--- config.mk ---
export PLATFORM = ihp-sg13g2
export DESIGN_NAME = chan_gen
export DESIGN_NICKNAME = d
export VERILOG_FILES = /design/src/rtl/chan_gen.sv
export SDC_FILE = /design/constraint.sdc
export NUM_CORES = 1
export LEC_CHECK = 0
export CAP_MARGIN = 20
export CORE_UTILIZATION = 41
export DETAILED_ROUTE_END_ITERATION = 8
export DONT_BUFFER_PORTS = 1
export SLEW_MARGIN = 20
export SYNTH_ARGS = -nofsm -noshare
export SYNTH_HDL_FRONTEND = slang
export SYNTH_SLANG_ARGS = --single-unit
--- constraint.sdc ---
create_clock -name chan_gen_clk -period 4.3 [get_ports chan_gen_clk]
set_input_delay 0.215 -clock chan_gen_clk [delete_from_list [all_inputs] [get_ports chan_gen_clk]]
set_output_delay 0.215 -clock chan_gen_clk [all_outputs]
set_load 0.02 [all_outputs]
--- src/rtl/chan_gen.sv ---
// chan_gen -- multi-channel register engine.
//
// Holds NCH independent WIDTH-bit channel registers and updates one of them
// per accepted command on a valid/ready port. Single-cycle ops (NOP, LOAD,
// CLEAR, TOGGLE, INC, DEC) complete the cycle after accept. RAMP walks the
// addressed channel one step per clock toward cmd_data, holding cmd_rdy low
// until the target is reached.
//
// Ports:
//   chan_gen_clk    clock, rising edge
//   chan_gen_rst_n  asynchronous active-low reset
//   cmd_vld/cmd_rdy command handshake (cmd_rdy registered)
//   cmd_ch          target channel index
//   cmd_op          opcode (0 NOP,1 LOAD,2 CLEAR,3 TOGGLE,4 INC,5 DEC,6 RAMP,7 rsvd)
//   cmd_data        load value / ramp target
//   ch_bus          channel i on [i*WIDTH +: WIDTH]
//   done            one-cycle completion pulse
//   err             one-cycle error pulse (bad channel or opcode 7)
//   ch_par          per-channel XOR parity, present only when the macro
//                   CHAN_GEN_PARITY_EN is defined
module chan_gen #(
  parameter int              NCH     = 4,
  parameter int              WIDTH   = 16,
  parameter int              CH_W    = 2,
  parameter logic [WIDTH-1:0] RST_VAL = '0
) (
  input  logic                 chan_gen_clk,
  input  logic                 chan_gen_rst_n,
  input  logic                 cmd_vld,
  output logic                 cmd_rdy,
  input  logic [CH_W-1:0]      cmd_ch,
  input  logic [2:0]           cmd_op,
  input  logic [WIDTH-1:0]     cmd_data,
  output logic [NCH*WIDTH-1:0] ch_bus,
  output logic                 done,
  output logic                 err
`ifdef CHAN_GEN_PARITY_EN
  ,
  output logic [NCH-1:0]       ch_par
`endif
);

  localparam logic [2:0] OP_NOP    = 3'd0;
  localparam logic [2:0] OP_LOAD   = 3'd1;
  localparam logic [2:0] OP_CLEAR  = 3'd2;
  localparam logic [2:0] OP_TOGGLE = 3'd3;
  localparam logic [2:0] OP_INC    = 3'd4;
  localparam logic [2:0] OP_DEC    = 3'd5;
  localparam logic [2:0] OP_RAMP   = 3'd6;
  localparam logic [2:0] OP_RSVD   = 3'd7;

  // One extra bit so NCH == 2**CH_W compares correctly.
  localparam logic [CH_W:0] NCH_L = (CH_W+1)'(NCH);

  typedef enum logic [1:0] {S_INIT, S_IDLE, S_RAMP} state_t;

  state_t           state;
  logic [WIDTH-1:0] ch_q [NCH];
  logic [CH_W-1:0]  ramp_ch;
  logic [WIDTH-1:0] ramp_tgt;
  logic [WIDTH-1:0] cmd_cur;
  logic [WIDTH-1:0] ramp_cur;
  logic [WIDTH-1:0] ramp_nxt;
  logic             cmd_bad;
  logic             accept;

  // Result of a single-cycle op; RAMP/NOP leave the value as is.
  function automatic logic [WIDTH-1:0] op_apply(input logic [2:0]       op,
                                                input logic [WIDTH-1:0] cur,
                                                input logic [WIDTH-1:0] data);
    case (op)
      OP_LOAD:   op_apply = data;
      OP_CLEAR:  op_apply = '0;
      OP_TOGGLE: op_apply = ~cur;
      OP_INC:    op_apply = cur + 1'b1;
      OP_DEC:    op_apply = cur - 1'b1;
      default:   op_apply = cur;
    endcase
  endfunction

  // One ramp step toward the target (unsigned compare).
  function automatic logic [WIDTH-1:0] ramp_step(input logic [WIDTH-1:0] cur,
                                                 input logic [WIDTH-1:0] tgt);
    if (cur < tgt) ramp_step = cur + 1'b1;
    else           ramp_step = cur - 1'b1;
  endfunction

  always_comb begin
    cmd_cur  = '0;
    ramp_cur = '0;
    for (int i = 0; i < NCH; i++) begin
      if (CH_W'(i) == cmd_ch)  cmd_cur  = ch_q[i];
      if (CH_W'(i) == ramp_ch) ramp_cur = ch_q[i];
    end
  end

  assign ramp_nxt = ramp_step(ramp_cur, ramp_tgt);
  assign cmd_bad  = ({1'b0, cmd_ch} >= NCH_L) || (cmd_op == OP_RSVD);
  assign accept   = cmd_vld && cmd_rdy;

  always_ff @(posedge chan_gen_clk or negedge chan_gen_rst_n) begin
    if (!chan_gen_rst_n) begin
      state    <= S_INIT;
      cmd_rdy  <= 1'b0;
      done     <= 1'b0;
      err      <= 1'b0;
      ramp_ch  <= '0;
      ramp_tgt <= '0;
      for (int i = 0; i < NCH; i++) ch_q[i] <= RST_VAL;
    end else begin
      done <= 1'b0;
      err  <= 1'b0;
      case (state)
        S_INIT: begin
          state   <= S_IDLE;
          cmd_rdy <= 1'b1;
        end
        S_IDLE: begin
          if (accept) begin
            if (cmd_bad) begin
              err <= 1'b1;
            end else if (cmd_op == OP_RAMP && cmd_cur != cmd_data) begin
              // Accept edge only latches the job; stepping starts next edge.
              ramp_ch  <= cmd_ch;
              ramp_tgt <= cmd_data;
              state    <= S_RAMP;
              cmd_rdy  <= 1'b0;
            end else begin
              done <= 1'b1;
              for (int i = 0; i < NCH; i++)
                if (CH_W'(i) == cmd_ch) ch_q[i] <= op_apply(cmd_op, cmd_cur, cmd_data);
            end
          end
        end
        S_RAMP: begin
          for (int i = 0; i < NCH; i++)
            if (CH_W'(i) == ramp_ch) ch_q[i] <= ramp_nxt;
          if (ramp_nxt == ramp_tgt) begin
            state   <= S_IDLE;
            cmd_rdy <= 1'b1;
            done    <= 1'b1;
          end
        end
        default: begin
          state   <= S_INIT;
          cmd_rdy <= 1'b0;
        end
      endcase
    end
  end

  for (genvar g = 0; g < NCH; g++) begin : g_bus
    assign ch_bus[g*WIDTH +: WIDTH] = ch_q[g];
  end

`ifdef CHAN_GEN_PARITY_EN
  // Derived from the registered channel values, so it tracks ch_bus exactly
  // and comes out of reset as ^RST_VAL.
  for (genvar g = 0; g < NCH; g++) begin : g_par
    assign ch_par[g] = ^ch_q[g];
  end
`else
  // Parity output not built.
`endif

endmodule

# ---- Word-level counts from Yosys, hierarchy flattened
# Index checks and enable logic that the tools add are counted.
dict set report word_totals {
  mem_bits_rw 0
  romBits 0
  reg_bits 87
  mem_count 0
  latchBits 0
}
dict set report op_classes {
  n_div 0
  mux 40
  shift 0
  eq_ne 30
  n_lt_le_gt_ge 1
  bitwise_logic 2
  reduce_logical 12
  n_addsub 4
  n_mul 0
}
# op n
set ops {}
lappend ops {{two-way mux 16 bit} 17}
lappend ops {{two-way mux 64 bit} 3}
lappend ops {{case mux 64 bit (2 select lines)} 1}
lappend ops {{case mux 16 bit (5 select lines)} 1}
lappend ops {{adder 16 x 1 -> 16 bit (second input constant)} 2}
lappend ops {{subtractor 16 x 1 -> 16 bit (second input constant)} 2}
lappend ops {{!= test 2 bit (second input constant)} 13}
lappend ops {{AND reduction 6 bit} 4}
lappend ops {{equality test 16 bit} 1}
lappend ops {{less-than comparator 16 bit} 1}
lappend ops {{!= test 16 bit} 1}
lappend ops {{inverter 16 bit} 1}
lappend ops {{equality test 3 bit (second input constant)} 4}
lappend ops {{two-way mux 1 bit} 11}
lappend ops {{equality test 2 bit (first input constant)} 4}
lappend ops {{two-way mux 2 bit} 4}
lappend ops {{AND reduction 4 bit} 2}
lappend ops {{equality test 3 x 2 -> 1 bit (second input constant)} 2}
lappend ops {{logical NOT 2 bit} 3}
lappend ops {{case mux 2 bit (3 select lines)} 1}
lappend ops {{equality test 1 x 2 -> 1 bit (first input constant)} 2}
lappend ops {{equality test 3 x 1 -> 1 bit (second input constant)} 1}
lappend ops {{case mux 1 bit (3 select lines)} 1}
lappend ops {{equality test 2 x 1 -> 1 bit (second input constant)} 1}
lappend ops {{5 further kinds} 6}

# ---- Depth between registers and ports, before layout
dict set report depth {
  word_depth 12
  depth_mapped 15
}

# ---- Least setup slack after synthesis
# Ideal clock, no wire load.
dict set report synth_timing {
  path_type {register to register}
  start {register ramp_ch[0]}
  end {register state[1]}
  setup_ns 0.119
  n_path_buf 4
  stages_incl_launch_ff 15
  setup_slack_ns 2.007
  arrival_ns 2.174
  path_cell_list {dfrbpq_1 buf_16 buf_16 mux4_1 buf_8 nor4_2 nand4_1 or3_1 buf_1 mux2_1 nand3b_1 or4_1 a22oi_1 nand4_1 a21o_1}
}
dict set report synth_via {
  elab_chain_cells 10
}
# element line
set synth_lines {}
lappend synth_lines {{from (decl)} 59} ;# logic [CH_W-1:0] ramp_ch;
lappend synth_lines {{from (signal assigned)} 124} ;# ramp_ch <= cmd_ch;
lappend synth_lines {{logical NOT 2 bit} 93} ;# if (CH_W'(i) == ramp_ch) ramp_cur = ch_q[i];
lappend synth_lines {{two-way mux 16 bit (3 in a row)} 93}
lappend synth_lines {{two-way mux 16 bit *} 93}
lappend synth_lines {{subtractor 16 x 1 -> 16 bit, or another cell as far along} 85} ;# else ramp_step = cur - 1'b1;
lappend synth_lines {{two-way mux 16 bit *} 84} ;# if (cur < tgt) ramp_step = cur + 1'b1;
lappend synth_lines {{equality test 16 bit *} 138} ;# if (ramp_nxt == ramp_tgt) begin
lappend synth_lines {{!= test 2 bit (no line) *} --}
lappend synth_lines {{AND reduction 4 bit (no line) *} --}
lappend synth_lines {{to (signal assigned)} 103} ;# state <= S_INIT;
lappend synth_lines {{to (signal assigned)} 139} ;# state <= S_IDLE;
lappend synth_lines {{to (signal assigned)} 145} ;# state <= S_INIT;
lappend synth_lines {{to (decl)} 57} ;# state_t state;
# Mark *: on every way between the ends. The rest lies on a longest branch, timed or not.
# A chain may end at the register's enable or synchronous reset.

# ---- Worst setup path after layout
dict set report layout_timing {
  start {register ramp_ch[0]}
  end {register ch_q, in the netlist ch_bus[27]}
}
dict set report layout_via {
  elab_chain_cells 9
}
# element line
set layout_lines {}
lappend layout_lines {{logical NOT 2 bit} 93}
lappend layout_lines {{two-way mux 16 bit (4 in a row)} 93}
lappend layout_lines {{subtractor 16 x 1 -> 16 bit, or another cell as far along} 85}
lappend layout_lines {{two-way mux 16 bit} 84}
lappend layout_lines {{two-way mux 16 bit} 137} ;# if (CH_W'(i) == ramp_ch) ch_q[i] <= ramp_nxt;
lappend layout_lines {{case mux 64 bit (2 select lines)} 113} ;# case (state)
lappend layout_lines {{to (signal, indexed assignment)} 131} ;# if (CH_W'(i) == cmd_ch) ch_q[i] <= op_apply(cmd_op, cmd_cur, cmd_data);
lappend layout_lines {{to (signal, indexed assignment)} 137}
lappend layout_lines {{to (decl)} 58} ;# logic [WIDTH-1:0] ch_q [NCH];
# Parallel ways exist; a longest one is shown, timed or not. The select of a mux whose other input is x is not followed.

==> flow_summary.toml <==
[synth]
syn_avg_cell_area_um2 = 15.5
synth.net_count = 906
yosysWarnings = 1
synthFlopType = "dfrbpq_1"
synth_cell_types = 39
synth_seq_cells = 86
ys_seq_area_share_pct = 30.7
syn_inst = 882
syn_area_um2 = 13700

[timing]
worst_hold_slack_ns = 0.0216
tightest_slew_ns = 0.640
rsz0062_at_grt = "no"
tns_ns = 0
slew_headroom_pct = 74.5
drv_fanout = 2
min_period_ns = 3.41
fmax_mhz = 293
finalMaxSlewViolations = 0
finalCritPeriodShare_pct = 79.4
hold_viol = 0
setup_violations = 0
fin_skew_ns = 0.0276

[placement]
portBuffers = 0
hpwl_um = 25700
gp_congestion = 0.522

[worst_setup_path]
crit_path_frequent_cell = "buf_1"
path_cells = "buf_1 > mux4_1 > buf_1 > xnor2_1 > nand4_1 > nor4_2 > nand3_1 > o21ai_1 > buf_1 > mux2_2 > xnor2_1 > a221oi_1 > a21oi_1"
cp_max_fo = 8
arrival_ns = 3.57
critPathTopFamily = "compound AO/OA/AOI/OAI gates"
slowest_delay_ns = 0.39
critPathCaptureType = "flip-flop"
cp_num_buf_inv = 3
required_ns = 4.45
setup.worst_path.class = "flip-flop to flip-flop"
slowest_stage = "mux4_1"
crit_path_start_kind = "flip-flop"
ff2ff_setup_slack_ns = 0.89

[drt]
wl_per_cell_um = 36.7
drtIter0Drc = 436
totalWireLength_um = 32600
firstDrtPassIters = 4
num_vias = 6640
vias_per_cell = 7.47
postRouteAntennaNets = 0
drc = 0

[clock_network]
numCtsBuffers = 17
path_clk_slew_ns = 0.03
cts-root-buf = "buf_8"
htreeDepth = 4
cts.sinks = 86
clk_latency_ns = 0.31
ctsResizeCount = 0
clock_path_buffers = 2
cts_setup_buffers = 0
cts_tree = "done"

[worst_hold_path]
holdCritPathClass = "primary input to asynchronous set/reset pin"

[floorplan]
core_area_um2 = 33100
die_x_um = 218
row_count = 48
start_util_pct = 41.4
ios = 91
nWellTaps = 0
dieArea_um2 = 47500
die_h_um = 218

[layout]
n_antenna_cell = 0
multi_input_area_um2 = 8290
syn_to_final_growth_pct = 3.10
drive_above_1_share_pct = 3.82
final-seq-area_um2 = 4210
fill_cells = 2024
final_nets = 905

[global_routing]
grt_max_degree = 87
grt_use_total_pct = 8.96
antenna_found_initial = 0
grt_pass1_wl_um = 48400
overflow = 0
grt_pass1_vias = 6534

[status]
violations = "max-fanout violations"
outcome = "finished with violations"

[pwr]
power_density_nw_per_um2 = 338
leakage_nw = 1260
vdd_drop_max_v = 0.00378

[flow_run]
max-cap-violations = 0
==> sequential cells by signal, indices dropped and copies added, names as in the netlist <==
register,cells
ch_bus,64
ramp_tgt,16
ramp_ch,2
cmd_rdy,1
done,1
err,1
state,1
==> per-layer routing <==
layer,up-vias,wire length [µm],GRT usage [%]
Metal1,3241,-,-
Metal2,3192,15900,21.2
Metal3,207,15400,15.2
Metal4,0,1360,0.0557
Metal5,-,0,0
==> cells in the final DEF, fill, tap and decap left out, types with 2 or more instances in the layout <==
cell | netlist | layout
a21o_1 | 12 | 12
a21oi_1 | 66 | 66
a221oi_1 | 24 | 24
a22oi_1 | 18 | 18
and2_1 | 16 | 16
and3_1 | 4 | 4
and4_1 | 5 | 5
buf_1 | 49 | 57
buf_16 | 2 | 16
buf_2 | 20 | 2
dfrbpq_1 | 86 | 86
dlygate4sd3_1 | 0 | 13
inv_1 | 32 | 42
mux2_1 | 68 | 68
mux2_2 | 4 | 4
mux4_1 | 33 | 33
nand2_1 | 49 | 49
nand2b_1 | 20 | 20
nand3_1 | 27 | 27
nand3b_1 | 6 | 6
nand4_1 | 20 | 20
nor2_1 | 91 | 91
nor2b_1 | 17 | 17
nor3_1 | 21 | 21
nor4_1 | 9 | 9
nor4_2 | 4 | 4
o21ai_1 | 58 | 58
or2_1 | 13 | 13
or3_1 | 4 | 4
or4_1 | 4 | 4
or4_2 | 2 | 2
xnor2_1 | 62 | 62
xor2_1 | 10 | 10
==> final cells by class <==
| class | instances | area share, % |
|---|---|---|
| clock inverters | 10 | 0.385 |
| repair buffers | 72 | 4.56 |
| multi-input cells | 671 | 58.7 |
| inverters | 33 | 1.28 |
| clock buffers | 17 | 5.30 |
| flip-flops and latches | 86 | 29.8 |
==> power by group <==
part / internal, mW / switching (mW)
Sequential: 1.51 / 0.453
Clock: 0.564 / 0.265
Combinational: 0.892 / 1.10
==> worst reg2reg max path, stage delays in order (launching register included) <==
cell and delay, ns:
dfrbpq_1 0.36, buf_1 0.37, mux4_1 0.40, buf_1 0.17
xnor2_1 0.14, nand4_1 0.20, nor4_2 0.17, nand3_1 0.12
o21ai_1 0.29, buf_1 0.22, mux2_2 0.21, xnor2_1 0.11
a221oi_1 0.37, a21oi_1 0.13
==> final timing paths <==
kind,from,endpoint,depth (start not counted)
worst max-delay path,ramp_ch[0],ch_bus[27],13
worst min-delay path,chan_gen_rst_n,ch_bus[35],0
worst max register to register,ramp_ch[0],ch_bus[27],13
worst min register to register,ramp_tgt[8],ramp_tgt[8],1
max in group asynchronous,chan_gen_rst_n,ramp_ch[0],1
min in group chan_gen_clk,cmd_data[12],ramp_tgt[12],2
==> cell families after synthesis <==
family                 share of synthesized area (%)
multiplexers                                    18.8
flip-flops                                      30.7
buffers and inverters                           8.79
AND/OR/NAND/NOR                                 20.7
AO/OA/AOI/OAI                                   13.4
XOR/XNOR                                        7.62
==> timing repair <==
action                                 4_1_cts  5_1_grt
endpoints found under the hold margin        0       33
hold buffers                                 0       13
setup endpoints to repair                    0        0
==> cells in the mapped netlist (2+ instances only) <==
| cell | n | area [µm²] |
|---|---|---|
| buf_4 | 11 | 160 |
| nor2_1 | 91 | 660 |
| nor4_1 | 9 | 98.0 |
| dfrbpq_1 | 86 | 4210 |
| nand2b_1 | 20 | 181 |
| a22oi_1 | 18 | 195 |
| o21ai_1 | 58 | 526 |
| or4_2 | 2 | 32.7 |
| nand2_1 | 49 | 356 |
| or4_1 | 4 | 58.1 |
| nor4_2 | 4 | 87.1 |
| nand3_1 | 27 | 245 |
| mux4_1 | 33 | 1260 |
| a21oi_1 | 66 | 599 |
| and4_1 | 5 | 72.6 |
| and2_1 | 16 | 145 |
| a221oi_1 | 24 | 348 |
| nand3b_1 | 6 | 76.2 |
| xor2_1 | 10 | 145 |
| xnor2_1 | 62 | 900 |
| nor2b_1 | 17 | 154 |
| buf_16 | 2 | 90.7 |
| inv_1 | 32 | 174 |
| mux2_2 | 4 | 79.8 |
| nand4_1 | 20 | 218 |
| mux2_1 | 68 | 1230 |
| and3_1 | 4 | 50.8 |
| a21o_1 | 12 | 152 |
| buf_1 | 49 | 356 |
| or3_1 | 4 | 50.8 |
| buf_8 | 10 | 236 |
| buf_2 | 20 | 181 |
| nor3_1 | 21 | 191 |
| or2_1 | 13 | 118 |
==> through the flow <==
step | worst slack (ns) | instances | instance area (µm²) | power, mW | utilization [%]
floorplan | 2.01 | 882 | 13700 | 3.54 | -
global placement | 1.09 | 849 | 13100 | 3.90 | 39.6
detailed placement | 0.983 | 849 | 13100 | 3.92 | 39.6
CTS | 0.975 | 876 | 13900 | 4.75 | 42.1
global route | 0.611 | 889 | 14100 | 5.04 | 42.7
finish | 0.886 | 889 | 14100 | 4.78 | 42.7
No activity file was read; power rests on OpenSTA's default activity.
